[config.mk]
export PLATFORM = ihp-sg13g2
export DESIGN_NAME = psc_frame_buf
export DESIGN_NICKNAME = d
export VERILOG_FILES = /design/src/rtl/psc_frame_buf.sv
export SDC_FILE = /design/constraint.sdc
export NUM_CORES = 1
export LEC_CHECK = 0
export BUFFER_PORTS_ARGS = -buffer_cell sg13g2_buf_1
export CORE_AREA = 24 24 257 352
export DETAILED_ROUTE_END_ITERATION = 8
export DIE_AREA = 0 0 281 376
export MAX_ROUTING_LAYER = Metal4
export SLEW_MARGIN = 10
export SYNTH_ARGS = -nofsm -noshare
export SYNTH_HDL_FRONTEND = slang
export SYNTH_SLANG_ARGS = --single-unit
[constraint.sdc]
create_clock -name i_clk -period 1.6 [get_ports i_clk]
set_input_delay 0.24 -clock i_clk [delete_from_list [all_inputs] [get_ports i_clk]]
set_output_delay 0.24 -clock i_clk [all_outputs]
set_load 0.01 [all_outputs]
[src/rtl/psc_frame_buf.sv]
// psc_frame_buf: store-and-forward frame buffer for the 9-bit psc word stream.
// Words are staged through a one-entry hold register so the "last" flag of a
// word can be decided by what follows it (next SOF or a strobe gap). Frames
// are written speculatively and only become visible to the reader on commit;
// oversize frames, frames that hit a full FIFO and orphan words are dropped.
module psc_frame_buf #(
    parameter int DEPTH   = 32,
    parameter int MAX_LEN = 16,
    parameter int CNT_W   = 16
) (
    input  logic             i_clk,
    input  logic             i_rst,
    input  logic [8:0]       iv_data,
    input  logic             i_data_wr,
    output logic [7:0]       ov_data,
    output logic             o_data_valid,
    output logic             o_data_last,
    input  logic             i_data_ready,
    output logic             o_frame_drop,
    output logic [CNT_W-1:0] ov_frame_cnt
);

    localparam int AW = $clog2(DEPTH);
    localparam int PW = AW + 1;
    localparam int LW = $clog2(MAX_LEN + 1);

    typedef enum logic [1:0] {
        S_IDLE    = 2'd0,
        S_RECV    = 2'd1,
        S_DISCARD = 2'd2
    } state_t;

    state_t state_q, state_d;

    // FIFO storage: {last, data}
    logic [8:0] mem [DEPTH];

    logic [PW-1:0]    wr_ptr_q, cm_ptr_q, rd_ptr_q;
    logic [7:0]       hold_q;   // held word; valid exactly while in RECV
    logic [LW-1:0]    len_q, len_d;
    logic [7:0]       out_data_q;
    logic             out_vld_q, out_last_q, drop_q;
    logic [CNT_W-1:0] frame_cnt_q;

    logic in_sof, fifo_full, len_ovf;
    logic push, push_last, drop, hold_load;
    logic rd_load;

    assign in_sof    = iv_data[8];
    assign fifo_full = (wr_ptr_q - rd_ptr_q) == PW'(DEPTH);
    assign len_ovf   = (len_q == LW'(MAX_LEN));
    assign rd_load   = (rd_ptr_q != cm_ptr_q) && (!out_vld_q || i_data_ready);

    // Write FSM state register
    always_ff @(posedge i_clk or posedge i_rst) begin
        if (i_rst) state_q <= S_IDLE;
        else       state_q <= state_d;
    end

    // Write FSM next state; an SOF arriving with a drop still opens a new frame
    always_comb begin
        state_d = state_q;
        case (state_q)
            S_IDLE, S_DISCARD: begin
                if (i_data_wr && in_sof) state_d = S_RECV;
            end
            S_RECV: begin
                if (i_data_wr && in_sof)  state_d = S_RECV;
                else if (i_data_wr)       state_d = (len_ovf || fifo_full) ? S_DISCARD : S_RECV;
                else                      state_d = fifo_full ? S_DISCARD : S_IDLE;
            end
            default: state_d = S_IDLE;
        endcase
    end

    // Write FSM outputs: push of the held word, drop decision, hold/len update
    always_comb begin
        push      = 1'b0;
        push_last = 1'b0;
        drop      = 1'b0;
        hold_load = 1'b0;
        len_d     = len_q;
        case (state_q)
            S_IDLE, S_DISCARD: begin
                if (i_data_wr && in_sof) begin
                    hold_load = 1'b1;
                    len_d     = LW'(1);
                end
            end
            S_RECV: begin
                if (i_data_wr && in_sof) begin
                    // new SOF closes the held frame; SOF survives a drop
                    hold_load = 1'b1;
                    len_d     = LW'(1);
                    if (fifo_full) drop = 1'b1;
                    else begin
                        push      = 1'b1;
                        push_last = 1'b1;
                    end
                end else if (i_data_wr) begin
                    if (len_ovf || fifo_full) drop = 1'b1;
                    else begin
                        push      = 1'b1;
                        hold_load = 1'b1;
                        len_d     = len_q + LW'(1);
                    end
                end else begin
                    // strobe gap ends the frame
                    if (fifo_full) drop = 1'b1;
                    else begin
                        push      = 1'b1;
                        push_last = 1'b1;
                    end
                end
            end
            default: ;
        endcase
    end

    // FIFO write port (storage needs no reset; pointers gate visibility)
    always_ff @(posedge i_clk) begin
        if (push) mem[wr_ptr_q[AW-1:0]] <= {push_last, hold_q};
    end

    // Write side: hold register, frame length, speculative/commit pointers
    always_ff @(posedge i_clk or posedge i_rst) begin
        if (i_rst) begin
            hold_q      <= '0;
            len_q       <= '0;
            wr_ptr_q    <= '0;
            cm_ptr_q    <= '0;
            frame_cnt_q <= '0;
            drop_q      <= 1'b0;
        end else begin
            drop_q <= drop;
            len_q  <= len_d;
            if (hold_load) hold_q <= iv_data[7:0];
            if (drop) begin
                wr_ptr_q <= cm_ptr_q;
            end else if (push) begin
                wr_ptr_q <= wr_ptr_q + PW'(1);
                if (push_last) begin
                    cm_ptr_q    <= wr_ptr_q + PW'(1);
                    frame_cnt_q <= frame_cnt_q + CNT_W'(1);
                end
            end
        end
    end

    // Read side: output register refills whenever empty or being accepted
    always_ff @(posedge i_clk or posedge i_rst) begin
        if (i_rst) begin
            rd_ptr_q   <= '0;
            out_data_q <= '0;
            out_last_q <= 1'b0;
            out_vld_q  <= 1'b0;
        end else if (rd_load) begin
            {out_last_q, out_data_q} <= mem[rd_ptr_q[AW-1:0]];
            out_vld_q                <= 1'b1;
            rd_ptr_q                 <= rd_ptr_q + PW'(1);
        end else if (i_data_ready) begin
            out_vld_q <= 1'b0;
        end
    end

    assign ov_data      = out_data_q;
    assign o_data_valid = out_vld_q;
    assign o_data_last  = out_last_q;
    assign o_frame_drop = drop_q;
    assign ov_frame_cnt = frame_cnt_q;

endmodule

==> impl_metrics.csv, run 1 <==
group,metric,value,unit
outcome,status,"completed",
placement,dp_cells,1645,
placement,io_buffers,39,
setup_path,worstPathCellList,"buf_8 > buf_8 > buf_4 > nand2b_1 > o21ai_1 > a221oi_1 > buf_2 > o21ai_1 > nand4_1 > mux2_1",
cts,clock-sinks,348,
setup_path,critPathCaptureType,"register",
finish,final_cells,1710,
setup_path,r2r_start,"rd_ptr_q[0]$_DFFE_PP0P_",
synth,synth_area_leaders,"dfrbpq_1 (57%), mux2_1 (19%), mux4_1 (7.6%), buf_4 (1.6%), buf_1 (1.5%)",
cts,cts_max_path_buffers,3,
detailed_routing,drtIter0Drc,546,
power,peakVddDrop,11600,µV
sta,finalHoldViolations,0,
detailed_routing,wl_metal2,30.6,mm
detailed_routing,wl_metal4,1.62,mm
synth,avgSynthCellArea,24.7,µm²
power,powerDensity,946,nW/µm²
grt,grt_use_total,0.0966,
sta,final_max_slew_viol_count,0,
finish,multiInputGateArea,11500,µm²
detailed_routing,drc_errors,0,
floorplanning,taps,0,
grt,grt_pass1_vias,11200,
setup_path,crit_buf_inv,4,
setup_path,setup.worst_path.start,"rd_ptr_q[0]$_DFFE_PP0P_",
sta,period_share,0.971,
sta,setup_viol,0,
floorplanning,die_area,106000,µm²
synth,ys_top_cells_by_count,"dfrbpq_1 (348), mux2_1 (313), buf_1 (60), mux4_1 (60), nand2_1 (48)",
synth,ys_ff_latch,348,
floorplanning,design.core.area,75700,µm²
synth,synth_top_area_frac,0.570,
power,leakagePower,2.73,µW
synth,syn_area,29900,µm²
finish,area_growth,20.8,%
setup_path,crit_type,"register to register",
synth,yosysTopAreaCell,"dfrbpq_1",
finish,drive_gt1_frac,0.111,
placement,place_congestion,0.592,
finish,fin_nets,1720,
detailed_routing,routed_wl,56.8,mm
finish,design_area,36200,µm²
power,total_power,34200,µW
cts,clkLatencyLatePin,0.28,ns
sta,rsz0062_at_grt,"yes",
floorplanning,std_cell_rows,86,
finish,regArea,17000,µm²
sta,drv_fanout,0,
sta,tightest_slew,0.308,ns
floorplanning,dieHeight,376,µm
floorplanning,dieWidth,281,µm
cts,clk_pin_slew,0.02,ns
detailed_routing,metal3_wirelength,24.6,mm
grt,grt_max_degree,9,
sta,min_period,1.55,ns
placement,dpl.hpwl,43.2,mm
synth,ys_seq_area_frac,0.570,
detailed_routing,wl_per_cell,33.2,µm
setup_path,required,1.76,ns
setup_path,worstSetupStartpointType,"register",
finish,diodes,0,
setup_path,cp_slowest_cell,"nand4_1",
detailed_routing,drt_pass1_iterations,7,
worst_hold_path,holdCritStartpoint,"iv_data[3]",
synth,synth_warnings,1,
grt,grt_overflow,0,
placement,placed_area,33300,µm²
detailed_routing,post_drt_via_cell_ratio,6.04,
synth,synthCells,1214,
sta,relSlewSlack,0.877,
synth,yosysMostFrequentCell,"dfrbpq_1",
cts,holdBufCountCts,0,
floorplanning,io_pins,40,
floorplanning,start_util,0.396,
cts,cts_tree,"built",
job,drv_cap,0,
cts,htree_levels,3,
setup_path,max_stage_delay,0.26,ns
setup_path,worst-endpoint-arrival,1.71,ns
grt,grt_antenna_before_repair,1,
grt,grt_first_pass_wirelength,85.1,mm
setup_path,critPathTopFamily,"buffers and inverters",
synth,ys.flop_type,"dfrbpq_1",
detailed_routing,ant_nets,0,
cts,root_buffer,"buf_16",
sta,fmax,644,MHz
finish,fillers,4129,
synth,synth.distinct_cells,30,
cts,cts_inserted_buffers,53,
worst_hold_path,worstHoldPathType,"primary input to register",
sta,clock_skew,0.00855,ns
detailed_routing,vias,10300,
setup_path,cp_max_fo,8,
==> registers in the layout (all words and copies together) (netlist names) <==
| register | cells |
|---|---|
| wr_ptr_q | 6 |
| hold_q | 8 |
| o_frame_drop | 1 |
| o_data_last | 1 |
| state_q | 2 |
| rd_ptr_q | 6 |
| len_q | 5 |
| ov_frame_cnt | 16 |
| mem | 288 |
| o_data_valid | 1 |
| cm_ptr_q | 6 |
| ov_data | 8 |
==> cell type report <==
| class | count | area share |
|---|---|---|
| Timing Repair Buffer | 281 | 0.0796 |
| Clock inverter | 1 | 0.000301 |
| Multi-Input combinational cell | 719 | 0.317 |
| Inverter | 16 | 0.00241 |
| Tie cell | 288 | 0.0578 |
| Clock buffer | 57 | 0.0715 |
| Sequential cell | 348 | 0.472 |
==> per-stage QoR <==
stage	worst slack, ns	hold WS (ns)	setup TNS (ns)	util
after global routing	-0.0538	0.0829	-0.126	0.478
after global placement	-0.0760	0.272	-0.167	0.440
after CTS	0.00283	0.109	0	0.475
after detailed placement	-0.100	0.277	-0.191	0.440
after floorplan	0.0995	0.278	0	-
final	0.0467	0.148	0	0.478
==> where the power goes <==
part           switching, µW  total [µW]  internal [µW]
clock network           2620        7810           5180
registers               1210       17400          16200
logic                   3920        8990           5070
==> repair_timing <==
item / 4_1_cts / 5_1_grt
setup buffers: 0 / 7
pin swaps: 2 / 14
endpoints found under the setup margin: 6 / 209
gates resized for setup: 9 / 28
cloned: 0 / 0
==> per-layer routing <==
| metal | global-route usage | share of wire | vias to the layer above |
|---|---|---|---|
| Metal1 | - | - | 5390 |
| Metal2 | 0.177 | 0.54 | 4765 |
| Metal3 | 0.109 | 0.43 | 181 |
| Metal4 | 0.000759 | 0.029 | 0 |
| Metal5 | - | 0 | - |
==> cells in the final DEF, fill, tap and decap left out, drive strengths merged <==
cell type / instances
dfrbpq: 348
buf: 338
mux2: 313
tiehi: 288
mux4: 60
nand2: 48
o21ai: 43
nor2: 40
nand2b: 32
a22oi: 23
a21oi: 22
xor2: 21
xnor2: 17
a221oi: 17
inv: 17
nand3: 15
nor3: 12
and2: 12
nor2b: 10
a21o: 10
nand4: 9
nor4: 5
or2: 4
and3: 3
or3: 2
nand3b: 1
==> kinds of logic (layout without fill, tap and decap cells) <==
logic type,count (synthesis),after routing,synth area share
muxes,373,373,0.266
DFF,348,348,0.570
and+or+nand+nor,193,193,0.0555
buffers and inverters,146,355,0.0497
AOI/OAI and AO/OA,115,115,0.0405
xor gates and xnor gates,38,38,0.0184
other,1,288,0.000242
==> path summary, 6_finish.rpt <==
check                                                     to  slack, ns  cells after the start
worst max-delay path                 o_data_last$_DFFE_PP0P_       0.05                     10
worst min-delay path                   hold_q[3]$_DFFE_PP0P_       0.15                      2
worst max register to register       o_data_last$_DFFE_PP0P_       0.05                     10
worst min register to register  ov_frame_cnt[15]$_DFFE_PP0P_       0.28                      1
max in group asynchronous        ov_frame_cnt[0]$_DFFE_PP0P_       0.91                      4
min in group asynchronous            cm_ptr_q[4]$_DFFE_PP0P_       0.28                      2
==> worst reg2reg max path: cells and delay by family, from the launching register on <==
family                 cells  stage delay (ns)
DFF                        1             0.22
and+or+nand+nor            2             0.32
AOI/OAI and AO/OA          3             0.27
muxes                      1             0.17
buffers and inverters      4             0.45
Power figures use the tool's default switching activity.
==> run 2: changes to the inputs <==
- ABC_AREA: default -> 1
- CORE_AREA: 24 24 257 352 -> 24 24 258 354
- DIE_AREA: 0 0 281 376 -> 0 0 282 378
==> run 2 against run 1 <==
Net effect:
- first-iteration DRC count rose by 50%
- non-clock buffer count is 66 higher
- clock-buffer cell count unchanged
- maximum frequency is 1.3% higher
- final cell count is 39% higher
==> impl_metrics.csv, run 2 <==
group,metric,value,unit
synth,ys.flop_type,"dfrbpq_1",
synth,ys_ff_latch,348,
placement,place_congestion,0.615,
setup_path,cp_num_cells,12,
floorplanning,die_area,107000,µm²
sta,finalHoldViolations,0,
grt,grt_overflow,0,
setup_path,critPathCaptureType,"register",
detailed_routing,drt_pass1_iterations,4,
detailed_routing,drc_errors,0,
power,peakVddDrop,26900,µV
sta,period_share,0.958,
synth,synth_top_area_frac,0.564,
grt,grt_pass1_vias,14200,
power,powerDensity,901,nW/µm²
cts,cts_tree,"built",
floorplanning,dieHeight,378,µm
grt,grt_use_total,0.111,
grt,grt_first_pass_wirelength,99.5,mm
sta,fmax,652,MHz
power,leakagePower,2.68,µW
detailed_routing,wl_metal4,3.39,mm
finish,diodes,0,
setup_path,crit_buf_inv,4,
cts,cts_inserted_buffers,53,
cts,htree_levels,3,
finish,final_cell_mix,"nand2_1 (385), o21ai_1 (372), dfrbpq_1 (348)",
placement,dp_slack,-0.0827,ns
synth,avgSynthCellArea,16.4,µm²
setup_path,worstPathCellList,"nor2_2 > nand4_1 > o21ai_1 > nor2_2 > inv_4 > nor2b_2 > buf_8 > buf_1 > nand2_2 > buf_1 > nand2_1 > o21ai_1",
cts,cts_max_path_buffers,3,
sta,min_period,1.53,ns
outcome,status,"completed",
cts,root_buffer,"buf_16",
power,total_power,32700,µW
setup_path,worstSetupStartpointType,"register",
synth,synth_warnings,1,
synth,ys_seq_area_frac,0.564,
synth,ys_top_cells_by_count,"nand2_1 (388), o21ai_1 (372), dfrbpq_1 (348)",
sta,setup_tns,0,ns
synth,yosysMostFrequentCell,"nand2_1",
detailed_routing,vias,14100,
cts,holdBufCountCts,0,
finish,final_common_cell,"nand2_1",
finish,drive_gt1_frac,0.0860,
setup_path,reg2reg_setup_slack,0.07,ns
setup_path,crit_type,"register to register",
worst_hold_path,worstHoldPathType,"primary input to register",
detailed_routing,post_drt_via_cell_ratio,5.93,
grt,grt_max_degree,9,
setup_path,worst-endpoint-arrival,1.67,ns
floorplanning,start_util,0.398,
detailed_routing,routed_wl,66.0,mm
setup_path,required,1.74,ns
placement,io_buffers,39,
sta,setup_ws,0.0673,ns
detailed_routing,wl_per_cell,27.8,µm
job,drv_cap,0,
detailed_routing,metal3_wirelength,28.0,mm
synth,synth_compound_area_frac,0.167,
synth,synth_area_leaders,"dfrbpq_1 (56%), o21ai_1 (11%), nand2_1 (9.3%), a21oi_1 (4.4%), nand3_1 (4.2%)",
grt,grt_antenna_before_repair,0,
synth,yosysTopAreaCell,"dfrbpq_1",
sta,setup_viol,0,
synth,synthCells,1840,
setup_path,r2r_end,"mem[1][6]$_DFFE_PP_",
sta,drv_fanout,0,
detailed_routing,ant_nets,0,
cts,clock-sinks,348,
placement,dpl.hpwl,51.0,mm
setup_path,crit_path_end,"mem[1][6]$_DFFE_PP_",
detailed_routing,drtIter0Drc,821,
setup_path,critPathTopFamily,"simple AND/OR/NAND/NOR gates",
setup_path,r2r_cells,12,
setup_path,cp_max_fo,8,
sta,rsz0062_at_grt,"yes",
finish,fin_nets,2383,
floorplanning,taps,0,
sta,final_max_slew_viol_count,0,
synth,syn_area,30200,µm²
synth,synth_comb_area_leader,"compound AO/OA/AOI/OAI gates",
setup_path,setup.worst_path.start,"len_q[0]$_DFFE_PP0P_",
sta,relSlewSlack,0.838,
cts,clk_pin_slew,0.02,ns
synth,synth-simple-area-share,0.165,
finish,largest_reg_flops,288,
synth,synth.area.mux_share,0.00120,
finish,area_growth,19.9,%
synth,synthXorXnorAreaFrac,0.0130,
setup_path,cp_slowest_cell,"o21ai_1",
synth,synth.distinct_cells,31,
finish,final_cells,2373,
detailed_routing,wl_metal2,34.6,mm
cts,clkLatencyLatePin,0.28,ns
setup_path,max_stage_delay,0.25,ns
floorplanning,design.core.area,76000,µm²
setup_path,r2r_start,"len_q[0]$_DFFE_PP0P_",
placement,dp_cells,2305,
sta,whs,0.137,ns
floorplanning,io_pins,40,
floorplanning,dieWidth,282,µm
sta,tightest_slew,0.407,ns
sta,clock_skew,0.00622,ns
floorplanning,std_cell_rows,86,
## run 2: worst min path at each step
| stage | from | to | cells after the start |
|---|---|---|---|
| detailed placement | mem[5][7]$_DFFE_PP_ | mem[5][7]$_DFFE_PP_ | 2 |
| finish | iv_data[3] | hold_q[3]$_DFFE_PP0P_ | 3 |
| global placement | len_q[3]$_DFFE_PP0P_ | len_q[3]$_DFFE_PP0P_ | 2 |
| floorplan | len_q[3]$_DFFE_PP0P_ | len_q[3]$_DFFE_PP0P_ | 2 |
| CTS | iv_data[3] | hold_q[3]$_DFFE_PP0P_ | 3 |
| global route | iv_data[0] | hold_q[0]$_DFFE_PP0P_ | 3 |
## run 2: power by group
| part | switching, µW | internal (µW) |
|---|---|---|
| logic | 5260 | 2920 |
| clock network | 2650 | 5180 |
| registers | 948 | 15700 |
## run 2: area by class of cell
| class | count | area, µm² |
|---|---|---|
| repair buffers | 347 | 3360 |
| clock inverters | 1 | 10.9 |
| clock buffers | 57 | 2590 |
| tie cells | 288 | 2090 |
| flip-flops and latches | 348 | 17000 |
| fillers | 4465 | 39700 |
| inverters | 125 | 689 |
| multi-input cells | 1207 | 10500 |
## run 2: layer usage
| layer | global-route usage | share of wire | vias to the layer above |
|---|---|---|---|
| Metal5 | - | 0 | - |
| Metal4 | 0.00447 | 0.051 | 0 |
| Metal3 | 0.122 | 0.42 | 405 |
| Metal2 | 0.204 | 0.52 | 6476 |
| Metal1 | - | - | 7191 |
## run 2: kinds of logic after synthesis
family / Yosys count
AND/OR/NAND/NOR: 629
AO/OA/AOI/OAI: 549
multiplexers: 2
other: 1
flip-flops: 348
buffers and inverters: 284
XOR/XNOR: 27
## run 2: repair_timing
item | CTS | global route
endpoints found under the setup margin | 9 | 149
setup buffers | 0 | 10
resized for setup | 4 | 37
pin swaps | 2 | 6
## run 2: worst min-delay path, stage by stage
cell and delay (ns):
buf_1 0.05, nor2_1 0.06, a21oi_1 0.03
## run 2: stage by stage
stage | cell area, µm² | util
floorplan | 32300 | -
global placement | 33400 | 0.440
detailed placement | 33400 | 0.440
CTS | 36000 | 0.474
global route | 36300 | 0.477
finish | 36300 | 0.477
==> run 3: changes to the inputs <==
- BUFFER_PORTS_ARGS: -buffer_cell sg13g2_buf_1 -> default
- DONT_BUFFER_PORTS: default -> 1
- SKIP_LAST_GASP: default -> 1
==> run 3 against run 2 <==
Net effect:
- die area did not move
- clock power about the same
- utilization decreased by 0.29 points
- via count is 0.55% lower
- global-route usage barely moved
- register-to-register slack hardly changed
- non-clock buffer count down 36
- highest routed layer unchanged
- sequential power about the same
- sequential cell count unchanged
- final cell count shrank 1.5%
- combinational power rose by 2%
==> impl_metrics.csv, run 3 (synthesis results as in run 2) <==
group,metric,value,unit
sta,fmax,655,MHz
placement,placed_area,33200,µm²
power,leakagePower,2.70,µW
floorplanning,io_pins,40,
placement,io_buffers,0,
floorplanning,dieHeight,378,µm
outcome,status,"completed",
placement,place_congestion,0.605,
cts,root_buffer,"buf_16",
cts,clock-sinks,348,
finish,fillers,4431,
setup_path,max_stage_delay,0.21,ns
cts,holdBufCountCts,0,
sta,clock_skew,0.00777,ns
detailed_routing,drtIter0Drc,857,
setup_path,critPathTopFamily,"simple AND/OR/NAND/NOR gates",
setup_path,required,1.75,ns
grt,grt_max_degree,9,
finish,area_growth,19.2,%
cts,clk_pin_slew,0.02,ns
cts,cts_max_path_buffers,3,
detailed_routing,wl_metal4,4.11,mm
cts,clkLatencyLatePin,0.28,ns
finish,final_common_cell,"nand2_1",
floorplanning,die_area,107000,µm²
setup_path,worstPathCellList,"xnor2_1 > nand2_1 > nor2b_2 > nand2_2 > o21ai_1 > buf_1 > nor3_2 > nand2_2 > buf_8 > nor2b_2 > buf_8 > buf_1 > nand2_1 > o21ai_1",
sta,relSlewSlack,0.838,
setup_path,worstSetupStartpointType,"register",
setup_path,crit_type,"register to register",
grt,grt_first_pass_wirelength,99.3,mm
finish,diodes,0,
finish,fin_nets,2347,
setup_path,cp_max_fo,8,
setup_path,r2r_end,"mem[16][6]$_DFFE_PP_",
setup_path,r2r_start,"rd_ptr_q[0]$_DFFE_PP0P_",
sta,rsz0062_at_grt,"yes",
setup_path,cp_slowest_cell,"dfrbpq_2",
setup_path,crit_path_end,"mem[16][6]$_DFFE_PP_",
power,powerDensity,912,nW/µm²
grt,grt_use_total,0.111,
setup_path,setup.worst_path.start,"rd_ptr_q[0]$_DFFE_PP0P_",
sta,whs,0.0796,ns
grt,grt_antenna_before_repair,0,
floorplanning,design.core.area,76000,µm²
grt,grt_pass1_vias,13800,
sta,period_share,0.955,
finish,drive_gt1_frac,0.0954,
setup_path,worst-endpoint-arrival,1.67,ns
power,peakVddDrop,15800,µV
floorplanning,taps,0,
worst_hold_path,worstHoldPathType,"primary input to register",
cts,htree_levels,3,
cts,cts_inserted_buffers,53,
detailed_routing,ant_nets,0,
sta,tightest_slew,0.407,ns
sta,final_max_slew_viol_count,0,
cts,cts_tree,"built",
sta,setup_viol,0,
floorplanning,dieWidth,282,µm
placement,dpl.hpwl,51.2,mm
job,drv_cap,0,
finish,largest_reg_flops,288,
detailed_routing,wl_metal2,34.9,mm
detailed_routing,wl_per_cell,28.4,µm
setup_path,crit_buf_inv,4,
sta,finalHoldViolations,0,
setup_path,cp_num_cells,14,
detailed_routing,drt_pass1_iterations,5,
setup_path,r2r_cells,14,
finish,final_util,0.475,
sta,drv_fanout,0,
detailed_routing,routed_wl,66.4,mm
floorplanning,std_cell_rows,86,
finish,final_cell_mix,"nand2_1 (384), o21ai_1 (372), dfrbpq_1 (346)",
setup_path,reg2reg_setup_slack,0.07,ns
detailed_routing,metal3_wirelength,27.4,mm
grt,grt_overflow,0,
sta,min_period,1.53,ns
sta,setup_tns,0,ns
setup_path,critPathCaptureType,"register",
floorplanning,start_util,0.398,
detailed_routing,drc_errors,0,
detailed_routing,post_drt_via_cell_ratio,5.99,
finish,design_area,36100,µm²
detailed_routing,vias,14000,
==> run 3: per-stage QoR <==
step           instances  setup slack (ns)  power, µW
2_1_floorplan       2127            0.0995      21600
3_3_place_gp        2265           -0.0526      24600
3_5_place_dp        2266           -0.0869      24800
4_1_cts             2325           -0.0264      32600
5_1_grt             2337           -0.0413      34300
6_report            2337            0.0723      32900
==> run 3: cell type report <==
type | count | area [µm²] | share of cell area
Clock inverter | 1 | 10.9 | 0.000302
Sequential cell | 348 | 17100 | 0.473
Tie cell | 288 | 2090 | 0.0580
Clock buffer | 57 | 2590 | 0.0717
Multi-Input combinational cell | 1207 | 10500 | 0.291
Timing Repair Buffer | 311 | 3130 | 0.0868
Inverter | 125 | 695 | 0.0193
==> run 3: timing repair <==
| action | CTS | global route |
|---|---|---|
| pin swaps | 1 | 20 |
| cloned | 0 | 0 |
| endpoints found under the hold margin | 0 | 0 |
| gates resized for setup | 6 | 46 |
| setup buffers | 1 | 13 |
| setup endpoints to repair | 16 | 130 |
==> run 3: worst register-to-register path: cells and delay by family, from the launching register on <==
family,cells,stage delay (ns)
buffers and inverters,4,0.44
flip-flops,1,0.21
AND/OR/NAND/NOR,7,0.49
XOR/XNOR,1,0.10
AO/OA/AOI/OAI,2,0.15
==> run 3: how the worst min path moves through the flow <==
| stage | start | end | slack [ns] | cells past startpoint |
|---|---|---|---|---|
| after global placement | len_q[3]$_DFFE_PP0P_ | len_q[3]$_DFFE_PP0P_ | 0.28 | 2 |
| after global routing | iv_data[1] | hold_q[1]$_DFFE_PP0P_ | 0.02 | 2 |
| after detailed placement | mem[7][7]$_DFFE_PP_ | mem[7][7]$_DFFE_PP_ | 0.28 | 2 |
| final | iv_data[4] | hold_q[4]$_DFFE_PP0P_ | 0.08 | 2 |
| after CTS | iv_data[1] | hold_q[1]$_DFFE_PP0P_ | 0.03 | 2 |
| after floorplan | len_q[3]$_DFFE_PP0P_ | len_q[3]$_DFFE_PP0P_ | 0.26 | 2 |
==> run 3: layer usage <==
metal,vias up,part of all wire,track usage
Metal3,439,0.41,0.119
Metal1,7094,-,-
Metal2,6461,0.53,0.207
Metal4,0,0.062,0.00459
Metal5,-,0,-
==> run 3: power breakdown <==
part	switching (µW)	internal, µW	total, µW
clock network	2660	5180	7840
registers	992	15700	16700
logic	5300	3020	8320
